`src/rtl/alu_pkg.sv`:
```
// Shared opcodes, FSM state encoding and widths for the sequential ALU.
package alu_pkg;

  localparam int ALU_OP_W = 5;

  localparam logic [ALU_OP_W-1:0] ALU_ADD    = 5'd0;
  localparam logic [ALU_OP_W-1:0] ALU_SUB    = 5'd1;
  localparam logic [ALU_OP_W-1:0] ALU_SLL    = 5'd2;
  localparam logic [ALU_OP_W-1:0] ALU_SLT    = 5'd3;
  localparam logic [ALU_OP_W-1:0] ALU_SLTU   = 5'd4;
  localparam logic [ALU_OP_W-1:0] ALU_XOR    = 5'd5;
  localparam logic [ALU_OP_W-1:0] ALU_SRL    = 5'd6;
  localparam logic [ALU_OP_W-1:0] ALU_SRA    = 5'd7;
  localparam logic [ALU_OP_W-1:0] ALU_OR     = 5'd8;
  localparam logic [ALU_OP_W-1:0] ALU_AND    = 5'd9;
  localparam logic [ALU_OP_W-1:0] ALU_PASSB  = 5'd10;
  localparam logic [ALU_OP_W-1:0] ALU_MUL    = 5'd11;
  localparam logic [ALU_OP_W-1:0] ALU_MULH   = 5'd12;
  localparam logic [ALU_OP_W-1:0] ALU_MULHSU = 5'd13;
  localparam logic [ALU_OP_W-1:0] ALU_MULHU  = 5'd14;
  localparam logic [ALU_OP_W-1:0] ALU_DIV    = 5'd15;
  localparam logic [ALU_OP_W-1:0] ALU_DIVU   = 5'd16;
  localparam logic [ALU_OP_W-1:0] ALU_REM    = 5'd17;
  localparam logic [ALU_OP_W-1:0] ALU_REMU   = 5'd18;

  typedef enum logic [1:0] {
    ST_IDLE = 2'd0,
    ST_MUL  = 2'd1,
    ST_DIV  = 2'd2,
    ST_DONE = 2'd3
  } alu_state_t;

endpackage

```
`src/rtl/alu_muldiv_iter.sv`:
```
// Radix-2 shift-add multiplier / restoring divider on operand magnitudes with sign fix-up.
// The first step is folded into the start edge and the last into done_o, so WIDTH steps span WIDTH-1 edges.
module alu_muldiv_iter
  import alu_pkg::*;
#(
  parameter int WIDTH = 32
) (
  input  logic                clk,
  input  logic                rst_n,
  input  logic                flush,
  input  logic                start_i,
  input  logic [ALU_OP_W-1:0] op_i,
  input  logic [WIDTH-1:0]    a_i,
  input  logic [WIDTH-1:0]    b_i,
  output logic                done_o,
  output logic [WIDTH-1:0]    result_o
);

  localparam int CW = $clog2(WIDTH) + 1;

  logic             run_q, is_div_q, neg_q, sel_q;
  logic [CW-1:0]    cnt_q;
  logic [WIDTH-1:0] acc_q, lo_q, dvs_q;

  logic             sa, sb, init_div, init_neg, init_sel;
  logic [WIDTH-1:0] mag_a, mag_b;
  logic             src_div;
  logic [WIDTH-1:0] src_acc, src_lo, src_dvs;
  logic [WIDTH:0]   mul_sum, div_sh, div_diff;
  logic             div_ge;
  logic [WIDTH-1:0] acc_n, lo_n, q_fix, r_fix;
  logic [2*WIDTH-1:0] prod, prod_fix;

  always_comb begin
    sa = 1'b0;
    sb = 1'b0;
    case (op_i)
      ALU_MULH, ALU_DIV, ALU_REM: begin
        sa = a_i[WIDTH-1];
        sb = b_i[WIDTH-1];
      end
      ALU_MULHSU: sa = a_i[WIDTH-1];
      default: ;
    endcase
    mag_a    = sa ? -a_i : a_i;
    mag_b    = sb ? -b_i : b_i;
    init_div = (op_i >= ALU_DIV);
    // remainder follows the dividend sign; everything else follows sign product
    init_neg = (op_i == ALU_REM) ? sa : (sa ^ sb);
    init_sel = (op_i == ALU_MULH) || (op_i == ALU_MULHSU) || (op_i == ALU_MULHU) ||
               (op_i == ALU_REM)  || (op_i == ALU_REMU);

    src_div = start_i ? init_div : is_div_q;
    src_acc = start_i ? '0 : acc_q;
    src_lo  = start_i ? (init_div ? mag_a : mag_b) : lo_q;
    src_dvs = start_i ? (init_div ? mag_b : mag_a) : dvs_q;

    mul_sum  = {1'b0, src_acc} + (src_lo[0] ? {1'b0, src_dvs} : '0);
    div_sh   = {src_acc, src_lo[WIDTH-1]};
    div_diff = div_sh - {1'b0, src_dvs};
    div_ge   = !div_diff[WIDTH];

    if (src_div) begin
      acc_n = div_ge ? div_diff[WIDTH-1:0] : div_sh[WIDTH-1:0];
      lo_n  = {src_lo[WIDTH-2:0], div_ge};
    end else begin
      acc_n = mul_sum[WIDTH:1];
      lo_n  = {mul_sum[0], src_lo[WIDTH-1:1]};
    end

    prod     = {acc_n, lo_n};
    prod_fix = neg_q ? -prod : prod;
    q_fix    = neg_q ? -lo_n : lo_n;
    r_fix    = neg_q ? -acc_n : acc_n;
    if (is_div_q) result_o = sel_q ? r_fix : q_fix;
    else          result_o = sel_q ? prod_fix[2*WIDTH-1:WIDTH] : prod_fix[WIDTH-1:0];
  end

  assign done_o = run_q && (cnt_q == CW'(1));

  always_ff @(posedge clk) begin
    if (!rst_n) begin
      run_q    <= 1'b0;
      is_div_q <= 1'b0;
      neg_q    <= 1'b0;
      sel_q    <= 1'b0;
      cnt_q    <= '0;
      acc_q    <= '0;
      lo_q     <= '0;
      dvs_q    <= '0;
    end else if (flush) begin
      run_q <= 1'b0;
      cnt_q <= '0;
    end else if (start_i) begin
      run_q    <= 1'b1;
      is_div_q <= init_div;
      neg_q    <= init_neg;
      sel_q    <= init_sel;
      cnt_q    <= CW'(WIDTH - 1);
      acc_q    <= acc_n;
      lo_q     <= lo_n;
      dvs_q    <= src_dvs;
    end else if (run_q) begin
      acc_q <= acc_n;
      lo_q  <= lo_n;
      cnt_q <= cnt_q - CW'(1);
      if (cnt_q == CW'(1)) run_q <= 1'b0;
    end
  end

endmodule

```
`src/rtl/alu_seq.sv`:
```
// Handshaked sequential ALU: 1-cycle base ops, iterative RV32M ops behind valid/ready.
// Macro ALU_MULDIV_EN enables opcodes 11-18; otherwise they return illegal_op in one cycle.
//
//  state   | meaning
//  IDLE    | no op in flight, ready for a request
//  MUL     | iterative multiply running
//  DIV     | iterative divide/remainder running
//  DONE    | result valid, held until out_ready
module alu_seq
  import alu_pkg::*;
#(
  parameter int WIDTH = 32
) (
  input  logic                clk,
  input  logic                rst_n,
  input  logic                flush,
  input  logic                in_valid,
  output logic                in_ready,
  input  logic [ALU_OP_W-1:0] ALUSel,
  input  logic [WIDTH-1:0]    in_a,
  input  logic [WIDTH-1:0]    in_b,
  output logic                out_valid,
  input  logic                out_ready,
  output logic [WIDTH-1:0]    alu_out,
  output logic                a_is_zero,
  output logic                illegal_op,
  output logic                busy
);

  localparam int SHW = $clog2(WIDTH);

  alu_state_t       state_q, state_d;
  logic [WIDTH-1:0] res_q, res_d;
  logic             zero_q, zero_d, ill_q, ill_d;
  logic             accept;
  logic [SHW-1:0]   shamt;
  logic [WIDTH-1:0] op_res;
  logic             op_ill;

`ifdef ALU_MULDIV_EN
  logic             go_mul, go_div, iter_start, iter_done, b_zero, div_ovf;
  logic [WIDTH-1:0] iter_res;

  assign b_zero  = (in_b == '0);
  assign div_ovf = (in_a == {1'b1, {(WIDTH-1){1'b0}}}) && (in_b == '1);

  alu_muldiv_iter #(.WIDTH(WIDTH)) u_iter (
    .clk      (clk),
    .rst_n    (rst_n),
    .flush    (flush),
    .start_i  (iter_start),
    .op_i     (ALUSel),
    .a_i      (in_a),
    .b_i      (in_b),
    .done_o   (iter_done),
    .result_o (iter_res)
  );

  assign busy = (state_q == ST_MUL) || (state_q == ST_DIV);
`else
  assign busy = 1'b0;
`endif

  assign shamt     = in_b[SHW-1:0];
  assign in_ready  = (state_q == ST_IDLE) || ((state_q == ST_DONE) && out_ready);
  assign accept    = in_valid && in_ready && !flush;
  assign out_valid = (state_q == ST_DONE);
  assign alu_out   = res_q;
  assign a_is_zero = zero_q;
  assign illegal_op = ill_q;

  always_comb begin
    op_res = '0;
    op_ill = 1'b0;
`ifdef ALU_MULDIV_EN
    go_mul = 1'b0;
    go_div = 1'b0;
`endif
    case (ALUSel)
      ALU_ADD:   op_res = in_a + in_b;
      ALU_SUB:   op_res = in_a - in_b;
      ALU_SLL:   op_res = in_a << shamt;
      ALU_SLT:   op_res = {{(WIDTH-1){1'b0}}, ($signed(in_a) < $signed(in_b))};
      ALU_SLTU:  op_res = {{(WIDTH-1){1'b0}}, (in_a < in_b)};
      ALU_XOR:   op_res = in_a ^ in_b;
      ALU_SRL:   op_res = in_a >> shamt;
      ALU_SRA:   op_res = $unsigned($signed(in_a) >>> shamt);
      ALU_OR:    op_res = in_a | in_b;
      ALU_AND:   op_res = in_a & in_b;
      ALU_PASSB: op_res = in_b;
`ifdef ALU_MULDIV_EN
      ALU_MUL, ALU_MULH, ALU_MULHSU, ALU_MULHU: go_mul = 1'b1;
      // zero divisor and MIN/-1 have fixed answers, so skip the iterative core
      ALU_DIV, ALU_REM: begin
        if (b_zero)       op_res = (ALUSel == ALU_DIV) ? '1 : in_a;
        else if (div_ovf) op_res = (ALUSel == ALU_DIV) ? in_a : '0;
        else              go_div = 1'b1;
      end
      ALU_DIVU, ALU_REMU: begin
        if (b_zero) op_res = (ALUSel == ALU_DIVU) ? '1 : in_a;
        else        go_div = 1'b1;
      end
`endif
      default: op_ill = 1'b1;
    endcase
  end

  always_comb begin
    state_d = state_q;
    res_d   = res_q;
    zero_d  = zero_q;
    ill_d   = ill_q;
`ifdef ALU_MULDIV_EN
    iter_start = 1'b0;
`endif
    if (flush) begin
      state_d = ST_IDLE;
    end else if (accept) begin
      zero_d  = (in_a == '0);
      ill_d   = op_ill;
      state_d = ST_DONE;
      res_d   = op_res;
`ifdef ALU_MULDIV_EN
      if (go_mul || go_div) begin
        state_d    = go_mul ? ST_MUL : ST_DIV;
        res_d      = res_q;
        iter_start = 1'b1;
      end
`endif
    end else begin
      case (state_q)
`ifdef ALU_MULDIV_EN
        ST_MUL, ST_DIV: begin
          if (iter_done) begin
            state_d = ST_DONE;
            res_d   = iter_res;
          end
        end
`endif
        ST_DONE: if (out_ready) state_d = ST_IDLE;
        default: ;
      endcase
    end
  end

  always_ff @(posedge clk) begin
    if (!rst_n) begin
      state_q <= ST_IDLE;
      res_q   <= '0;
      zero_q  <= 1'b0;
      ill_q   <= 1'b0;
    end else begin
      state_q <= state_d;
      res_q   <= res_d;
      zero_q  <= zero_d;
      ill_q   <= ill_d;
    end
  end

endmodule
```
`config.mk`:
```
export PLATFORM = ihp-sg13g2
export DESIGN_NAME = alu_seq
export DESIGN_NICKNAME = d
export VERILOG_FILES = /design/src/rtl/alu_pkg.sv /design/src/rtl/alu_muldiv_iter.sv /design/src/rtl/alu_seq.sv
export SDC_FILE = /design/constraint.sdc
export NUM_CORES = 1
export LEC_CHECK = 0
export ABC_AREA = 1
export BUFFER_PORTS_ARGS = -buffer_cell sg13g2_buf_4
export CORE_MARGIN = 22
export CORE_UTILIZATION = 45
export DETAILED_ROUTE_END_ITERATION = 10
export SYNTH_ARGS = -nofsm -noshare
export SYNTH_HDL_FRONTEND = slang
export SYNTH_HIERARCHICAL = 1
export SYNTH_SLANG_ARGS = --single-unit
```
`constraint.sdc`:
```
create_clock -name clk -period 8.3 [get_ports clk]
set_input_delay 1.66 -clock clk [delete_from_list [all_inputs] [get_ports clk]]
set_output_delay 1.66 -clock clk [all_outputs]
set_load 0.05 [all_outputs]
```
==> results of run 1 <==
[worst paths after layout]
| kind | start | to | slack, ns | depth (start not counted) |
|---|---|---|---|---|
| worst max-delay path | in_b[3] | alu_out[28] | 4.01 | 42 |
| worst min-delay path | alu_out[8] | alu_out[8] | 0.31 | 2 |
| worst max register to register | state_q[0] | alu_out[21] | 5.91 | 11 |
| worst min register to register | alu_out[8] | alu_out[8] | 0.31 | 2 |
[routing by layer]
metal	vias up	global-route usage [%]
Metal1	5716	-
Metal2	5321	27.3
Metal3	590	21.5
Metal4	30	0.603
Metal5	-	0
[cells in the mapped netlist (2+ instances only)]
| master | number |
|---|---|
| nor3_1 | 23 |
| dfrbpq_1 | 35 |
| and3_1 | 2 |
| a22oi_1 | 42 |
| a221oi_1 | 13 |
| nand2_2 | 61 |
| a21oi_2 | 3 |
| nand2_1 | 230 |
| a21oi_1 | 250 |
| a21o_1 | 25 |
| nor2_2 | 13 |
| buf_8 | 13 |
| nor4_1 | 27 |
| or3_1 | 2 |
| buf_4 | 8 |
| and2_1 | 8 |
| nand4_1 | 18 |
| nor2b_1 | 19 |
| nand2b_2 | 6 |
| inv_1 | 190 |
| o21ai_1 | 158 |
| nand3b_1 | 4 |
| inv_2 | 8 |
| nand3_1 | 75 |
| mux2_1 | 31 |
| buf_16 | 2 |
| or4_1 | 2 |
| nor3_2 | 3 |
| xnor2_1 | 14 |
| nor2_1 | 209 |
| nand2b_1 | 41 |
| buf_1 | 86 |
[power by group]
part,switching [mW],total [mW],internal [mW]
combinational,0.209,0.318,0.109
sequential,0.00367,0.244,0.240
clock,0.0507,0.133,0.0813
total,0.264,0.695,0.430
[state kept, by name, indices dropped and copies added, names as in the netlist]
register,count
alu_out,32
a_is_zero,1
illegal_op,1
state_q,1
[final cells by class]
class                      count  area, sq um  area share (%)
timing repair buffer         221         2400            13.7
inverter                     199         1100            6.31
multi-input combinational   1282        11800            67.3
sequential                    35         1710            9.81
clock buffer                   9          212            1.21
tie                           36          261            1.49
clock inverter                 5         27.2           0.156
[cell families (layout without fill, tap and decap cells)]
family | after synthesis | count (layout) | share of synthesized area (%)
mux | 31 | 31 | 3.57
other cells | 2 | 36 | 0.0922
buf+inv | 309 | 434 | 14.3
simple gates | 745 | 745 | 39.9
compound gates | 491 | 491 | 29.9
flops | 35 | 35 | 10.9
xor+xnor | 15 | 15 | 1.38
[layout by cell type, fill, tap and decap left out, types with 41 or more instances in the layout]
master and n:
buf_4 109, o21ai_1 158, buf_1 112, nand2b_1 41, a21oi_1 250, a22oi_1 42
nor2_1 209, inv_1 195, nand2_2 61, nand3_1 75, nand2_1 230
[worst register-to-register path: stages, from the launching register on]
cell and delay, ns:
dfrbpq_1 0.18, nor2b_1 0.09, nor3_1 0.44, inv_2 0.32, nor2_1 0.30, inv_1 0.23, nor2_1 0.12, o21ai_1 0.06
nor4_1 0.29, o21ai_1 0.09, a21oi_1 0.10, nor2_1 0.04
==> out/results.tsv, run 1 <==
metric	value	unit
status	complete, no violations	
Clock Latency Late Sink	0.17	ns
Final Worst Setup Slack	4.01	ns
part of the cycle the worst path needs	51.7	%
worst-margin pin slew	0.565	ns
worst vdd ir	0.00136	V
max cap viols	0	
clk sinks	35	
Synth top area share	14.4	%
static leakage	1110	nW
routed wl Metal4	4130	um
Setup Crit Path Kind	input pin to flip-flop	
Crit-path slowest cell	buf_1	
Port Buffer Count	109	
Max Fclk	0.233	GHz
area grow syn2layout	11.0	%
Startpoint Class	input pin	
grt total ovfl	0	
initial antenna violation count	0	
setup bufs post-CTS	0	
sequential-to-total area share from yosys stat	10.9	%
Top Layer Used	Metal5	
total power	0.695	mW
synthesized cell area	15700	sq um
GR Util All Layers	12.2	%
drt via density	6.52	
final hold slack	0.308	ns
Worst-path clk slew	0.03	ns
die area	53400	sq um
DIE WIDTH	231	um
Yosys reg bits	35	
DR vias	11700	
CP delay by family, top	simple AND/OR/NAND/NOR gates	
Worst setup EP type	flip-flop	
Main synth FF type	dfrbpq_1	
initial core utilization	45.5	%
CTS root buffer	buf_8	
Buf+Inv Stages, Crit Path	4	
Syn Area/Cell	9.67	sq um
post-cts hold buffer count	0	
Filler cells	2300	
data arrival time of the critical path	4.35	ns
maximum buffer depth of the clock tree	2	
pre-CTS setup slack	3.86	ns
Ports	111	
CTS H-tree depth	3	
tapcell count	0	
post-route core utilization	50.5	%
max incr delay on CP	0.17	ns
Die Span Y	231	um
Final HPWL DP	43600	um
number of global-route vias before repair	11200	
share of cells above drive strength 1	12.0	%
ANT nets after route	0	
HP Class	flip-flop to flip-flop	
Placed Instances	1773	
row count	49	
Final Instance Area	17500	sq um
WL final	50200	um
NumNets Final	1858	
TritonCTS clock tree	done	
Synth area leader	a21oi_1	
Max Slew Vio Count	0	
Yosys Warn Count	3	
CP max FO	7	
WL/cell	28.1	um
Crit path required time	8.36	ns
Power Density	39.8	nW/um^2
final setup fails	0	
Metal3 wire len	24600	um
WL Metal2	21300	um
DRC viols	0	
Pre-antenna DRT Iters	5	
n_diodes	0	
synthesized instance count	1628	
CTS buffer count	9	
synth top area cells	a21oi_1, dfrbpq_1, nand2_1	
count of cell types in the netlist	39	
pins over their fanout limit	0	
Tmin final	4.29	ns
most frequent CP cell	nand2_2	
Iter 0 DRT Violations	828	
core area	34600	sq um
PostCTS Resize Cnt	0	
Worst Clk Skew	0.00241	ns
GPL Wtd Cong	0.634	
first-pass GRT wire length	75700	um
largest net degree at the start of global routing	9	
unrepaired setup endpoints after global routing	no	
Rel. slew slack	77.4	%
Final Non-Filler Cells	1787	
setup TNS	0	ns
Placed Area	17200	sq um
Final Hold Viols	0	
Power figures use the tool's default switching activity.
==> inputs of run 2 (changes only) <==
--- a/config.mk
+++ b/config.mk
@@ -10,6 +10,7 @@
 export CORE_MARGIN = 22
 export CORE_UTILIZATION = 45
 export DETAILED_ROUTE_END_ITERATION = 10
+export PLACE_DENSITY = 0.65
 export SYNTH_ARGS = -nofsm -noshare
 export SYNTH_HDL_FRONTEND = slang
 export SYNTH_HIERARCHICAL = 1
==> constraint.sdc (replaced) <==
create_clock -name clk -period 3.5 [get_ports clk]
set_input_delay 0.7 -clock clk [delete_from_list [all_inputs] [get_ports clk]]
set_output_delay 0.7 -clock clk [all_outputs]
set_load 0.05 [all_outputs]
==> run 2 against run 1 <==
Wire length up 1.3%; flip-flop and latch count unchanged; global-route usage about the same; largest power group unchanged.
==> out/results.tsv, run 2 (same netlist as run 1, synthesis figures left out) <==
metric	value	unit	change
status	complete, no violations		
grt Metal3 use	21.2	%	-0.38 points
most frequent cells in the layout	a21oi_1, nand2_1, nor2_1, inv_1, o21ai_1		
Tmin final	3.28	ns	
grt total ovfl	0		unchanged
HP Start	a_is_zero		
pins over their fanout limit	0		unchanged
GR peak layer	Metal2		
R2R cell count	9		-2
Max Slew Vio Count	0		unchanged
share of cells above drive strength 1	12.0	%	+0.065 points
unrepaired setup endpoints after global routing	no		
clk sinks	35		unchanged
row count	49		unchanged
part of the cycle the worst path needs	93.8	%	
area grow syn2layout	11.4	%	
WL/cell	28.4	um	+0.94%
Final Hold Viols	0		unchanged
most frequent CP cell	nand2_2		
Die Span Y	231	um	unchanged
Power Density	94.3	nW/um^2	+140%
Crit-path slowest cell	o21ai_1		
terminus of the critical flop-to-flop path	alu_out[17]		
number of global-route vias before repair	11100		-0.59%
setup TNS	0	ns	unchanged
commonest non-fill, non-tap cell in the layout	a21oi_1		
slack of the worst reg-to-reg path	1.43	ns	-4.48 ns
initial core utilization	45.5	%	unchanged
CTS buffer count	9		unchanged
Crit path required time	3.56	ns	-4.80 ns
max reg flops	32		unchanged
CTS root buffer	buf_8		
worst-margin pin slew	0.409	ns	-0.157 ns
worst hold path stage count	2		unchanged
largest net degree at the start of global routing	9		unchanged
total power	1.65	mW	+140%
Ports	111		unchanged
static leakage	1110	nW	about the same
Setup Crit Path Kind	input pin to flip-flop		
Final HPWL DP	44200	um	+1.4%
GPL Wtd Cong	0.650		+2.6%
drt via density	6.57		+0.75%
Iter 0 DRT Violations	1012		+22%
CP max FO	8		+1
max incr delay on CP	0.14	ns	-0.03 ns
NumNets Final	1865		+0.38%
initial antenna violation count	0		unchanged
ANT nets after route	0		unchanged
Port Buffer Count	109		unchanged
max cap viols	0		unchanged
Worst-path clk slew	0.03	ns	about the same
n_diodes	0		unchanged
TritonCTS clock tree	done		
Filler cells	2307		+0.30%
maximum buffer depth of the clock tree	2		unchanged
CTS H-tree depth	3		unchanged
Rel. slew slack	83.7	%	+6.2 points
post-cts hold buffer count	0		unchanged
DR vias	11800		+1.1%
tapcell count	0		unchanged
Metal4 GRT Util	0.856	%	+0.25 points
Startpoint Class	input pin		
data arrival time of the critical path	3.34	ns	-1.01 ns
GR Util All Layers	12.2	%	-0.021 points
DRC viols	0		unchanged
Final Instance Area	17500	sq um	+0.31%
GR Util Metal2	27.3	%	+0.065 points
hold endpoint	a_is_zero		
worst vdd ir	0.00511	V	+280%
final setup fails	0		unchanged
DIE WIDTH	231	um	unchanged
HP Class	flip-flop to flip-flop		
Clock Latency Late Sink	0.17	ns	about the same
core area	34600	sq um	unchanged
Pre-antenna DRT Iters	5		unchanged
die area	53400	sq um	unchanged
WL final	50900	um	+1.3%
RR Startpoint	state_q[0]		
Worst setup EP type	flip-flop		
Placed Area	17300	sq um	+0.26%
first-pass GRT wire length	75500	um	-0.19%
Worst Clk Skew	0.00405	ns	+0.00164 ns
Max Fclk	0.304	GHz	
## run 2: critical path, delay by kind of cell
kind,cells,cell delay (ns)
XOR/XNOR,1,0.09
buffers and inverters,3,0.23
AO/OA/AOI/OAI,4,0.44
AND/OR/NAND/NOR,30,1.86
## run 2: worst max path at each step
stage	start	endpoint	slack, ns	depth (start not counted)
after floorplan	in_b[1]	alu_out[28]	0.44	40
after global placement	in_a[1]	alu_out[28]	0.17	40
after detailed placement	in_a[1]	alu_out[28]	0.07	40
after CTS	in_a[1]	alu_out[28]	0.26	40
after global routing	in_a[1]	alu_out[28]	0.004	36
final	in_a[1]	alu_out[31]	0.22	38
## run 2: report_power, final
group / switching (mW) / internal [mW] / total [mW]
combinational: 0.501 / 0.260 / 0.761
clock: 0.121 / 0.193 / 0.314
sequential: 0.00872 / 0.570 / 0.578
## run 2: final cells by class
type                            instances  area, sq um  share of cell area [%]
Clock buffer                            9          212                    1.21
Multi-Input combinational cell       1282        11800                    67.1
Inverter                              199         1100                    6.29
Clock inverter                          5         27.2                   0.155
Timing Repair Buffer                  228         2450                    14.0
Sequential cell                        35         1710                    9.78
Tie cell                               36          261                    1.49
## run 2: metrics by stage
stage	utilization [%]	hold WS (ns)	worst slack [ns]	instances
2_1_floorplan	-	0.427	0.438	1662
3_3_place_gp	50.0	0.297	0.172	1779
3_5_place_dp	50.0	0.300	0.0708	1779
4_1_cts	50.7	0.309	0.262	1793
5_1_grt	50.7	0.322	0.00371	1794
6_report	50.7	0.306	0.215	1794
## run 2: what timing repair did
action                     CTS  global route
setup endpoints to repair    0             3
setup buffers                0             1
hold endpoints to repair     0             0
resized for setup            0             0
## run 2: metal layers
layer / vias up / wire length [um]
Metal4: 22 / 4470
Metal2: 5389 / 21500
Metal5: - / 190
Metal1: 5726 / -
Metal3: 653 / 24700
==> inputs of run 3 (changes only) <==
--- a/config.mk
+++ b/config.mk
@@ -7,7 +7,6 @@
 export LEC_CHECK = 0
 export ABC_AREA = 1
 export BUFFER_PORTS_ARGS = -buffer_cell sg13g2_buf_4
-export CORE_MARGIN = 22
 export CORE_UTILIZATION = 45
 export DETAILED_ROUTE_END_ITERATION = 10
 export PLACE_DENSITY = 0.65
==> run 3 against run 2 <==
Critical path type unchanged; global-route usage grew 1.2 points; the run now ends with negative setup slack unresolved; maximum frequency down 6.4%; combinational power grew 2%; clock skew is essentially flat; worst setup slack got worse by 0.22 ns; die area decreased by 7.6%; non-clock buffer count rose by 40; utilization up 0.85 points; first-iteration DRC count up 18%; via count is 1.6% higher; sequential share of layout area fell by 0.16 points.
==> out/results.tsv, run 3 (same netlist as run 1, synthesis figures left out) <==
metric	value	unit	change
status	finished with violations		
failing checks	negative setup slack		
ANT nets after route	0		unchanged
Worst-path clk slew	0.03	ns	about the same
Rel. slew slack	83.8	%	+0.14 points
worst hold path stage count	2		unchanged
Iter 0 DRT Violations	1194		+18%
commonest non-fill, non-tap cell in the layout	a21oi_1		
WL final	51100	um	+0.43%
post-route core utilization	51.5	%	+0.85 points
post-cts hold buffer count	0		unchanged
Clock Latency Late Sink	0.17	ns	about the same
Final Worst Setup Slack	-0.00801	ns	-0.223 ns
max reg flops	32		unchanged
Setup Crit Path Kind	input pin to flip-flop		
row count	49		unchanged
Die Span Y	222	um	-3.9%
routed wl Metal4	4790	um	+7.2%
Final HPWL DP	43900	um	-0.61%
grt total ovfl	0		unchanged
Tmin final	3.51	ns	+0.223 ns
Final Hold Viols	0		unchanged
most frequent CP cell	buf_1		
WL/cell	27.9	um	-1.8%
HP Start	alu_out[3]		
core area	34600	sq um	unchanged
most frequent cells in the layout	a21oi_1, nand2_1, nor2_1, inv_1		
CTS H-tree depth	3		unchanged
Max Slew Vio Count	0		unchanged
clk sinks	35		unchanged
Final Instance Area	17800	sq um	+1.7%
Sw Ratio	38.2	%	+0.11 points
largest net degree at the start of global routing	9		unchanged
DR vias	12000		+1.6%
Worst setup EP type	flip-flop		
final setup fails	1		+1
max cap viols	0		unchanged
Ports	111		unchanged
NumNets Final	1905		+2.1%
initial core utilization	45.5	%	unchanged
Startpoint Class	input pin		
Worst Clk Skew	0.00404	ns	-0.00000774 ns
cell internal pwr	1.03	mW	+1.0%
die area	49300	sq um	-7.6%
maximum buffer depth of the clock tree	2		unchanged
first-pass GRT wire length	75300	um	-0.30%
CP max FO	8		unchanged
Metal3 wire len	24700	um	about the same
R2R cell count	11		+2
worst-margin pin slew	0.405	ns	-0.00350 ns
tapcell count	0		unchanged
Power Density	93.9	nW/um^2	-0.46%
Placed Instances	1781		+0.11%
worst vdd ir	0.00207	V	-60%
DIE WIDTH	222	um	-3.9%
Psw	0.640	mW	+1.5%
setup TNS	-0.00801	ns	-0.00801 ns
RR Startpoint	state_q[0]		
HP Class	flip-flop to flip-flop		
combinational power share	46.5	%	+0.5 points
Final Non-Filler Cells	1834		+2.2%
Port Buffer Count	109		unchanged
Clk network pwr share	19.0	%	about the same
hold endpoint	alu_out[3]		
number of global-route vias before repair	11200		+0.67%
share of cells above drive strength 1	11.8	%	-0.26 points
TritonCTS clock tree	done		
total power	1.67	mW	+1.2%
CTS buffer count	9		unchanged
Filler cells	2308		+0.043%
max incr delay on CP	0.19	ns	+0.05 ns
data arrival time of the critical path	3.56	ns	+0.22 ns
Pre-antenna DRT Iters	5		unchanged
static leakage	1090	nW	-1.8%
sequential share of power	34.6	%	-0.4 points
pins over their fanout limit	0		unchanged
Max Fclk	0.285	GHz	-6.4%
area grow syn2layout	13.2	%	
CTS root buffer	buf_8		
DRC viols	0		unchanged
GPL Wtd Cong	0.606		-6.8%
part of the cycle the worst path needs	100	%	+6.4 points
GR Util All Layers	13.3	%	+1.2 points
Placed Area	17300	sq um	about the same
initial antenna violation count	0		unchanged
terminus of the critical flop-to-flop path	alu_out[21]		
drt via density	6.53		-0.60%
slack of the worst reg-to-reg path	1.62	ns	+0.19 ns
Crit-path slowest cell	xnor2_1		
WL Metal2	21400	um	-0.49%
Crit path required time	3.55	ns	about the same
n_diodes	0		unchanged
run 3: changes by cell type in the layout (fill, tap and decap cells not counted):
cell,previous run,this run
buf_2,2,1
a21oi_1,250,249
buf_1,117,158
a21oi_2,3,4
run 3: per-stage QoR:
step	hold slack, ns	setup WS, ns
2_1_floorplan	0.427	0.438
3_3_place_gp	0.301	0.181
3_5_place_dp	0.301	0.0872
4_1_cts	0.310	0.278
5_1_grt	0.329	-0.161
6_report	0.310	-0.00801
run 3: cell type report:
class                      instances  area [sq um]  share of cell area (%)
tie                               36           261                    1.47
multi-input combinational       1282         11800                    66.0
timing repair buffer             268          2740                    15.4
sequential                        35          1710                    9.62
clock buffer                       9           212                    1.19
inverter                         199          1100                    6.19
clock inverter                     5          27.2                   0.153
run 3: worst max-delay path by stage:
| stage | startpoint | endpoint | cells past startpoint |
|---|---|---|---|
| final | in_a[1] | alu_out[3] | 36 |
| after global routing | in_a[1] | alu_out[3] | 36 |
| after global placement | in_a[1] | alu_out[28] | 40 |
| after floorplan | in_b[1] | alu_out[28] | 40 |
| after detailed placement | in_a[1] | alu_out[26] | 38 |
| after CTS | in_a[1] | alu_out[26] | 38 |
run 3: per-layer routing:
metal   GRT usage, %  vias to the layer above  part of all wire [%]
Metal1             -                     5809                     -
Metal2          29.7                     5460                    42
Metal3          23.6                      686                    48
Metal4         0.640                       26                   9.4
Metal5             0                        -                  0.40
run 3: critical path: cells and delay by family:
kind	cells	cell delay, ns
buffers and inverters	28	1.90
AND/OR/NAND/NOR	5	0.59
XOR/XNOR	1	0.19
AO/OA/AOI/OAI	2	0.17
run 3: power groups by stage:
stage               combinational, mW  sequential, mW  clock (mW)
floorplan                       0.477           0.617           0
global placement                0.733           0.583           0
detailed placement              0.737           0.584           0
CTS                             0.740           0.579       0.325
global route                    0.844           0.581       0.340
finish                          0.778           0.579       0.318
run 3: what timing repair did:
action,in CTS,in global routing
setup buffers,0,39
resized for setup,0,1
endpoints found under the setup margin,0,7
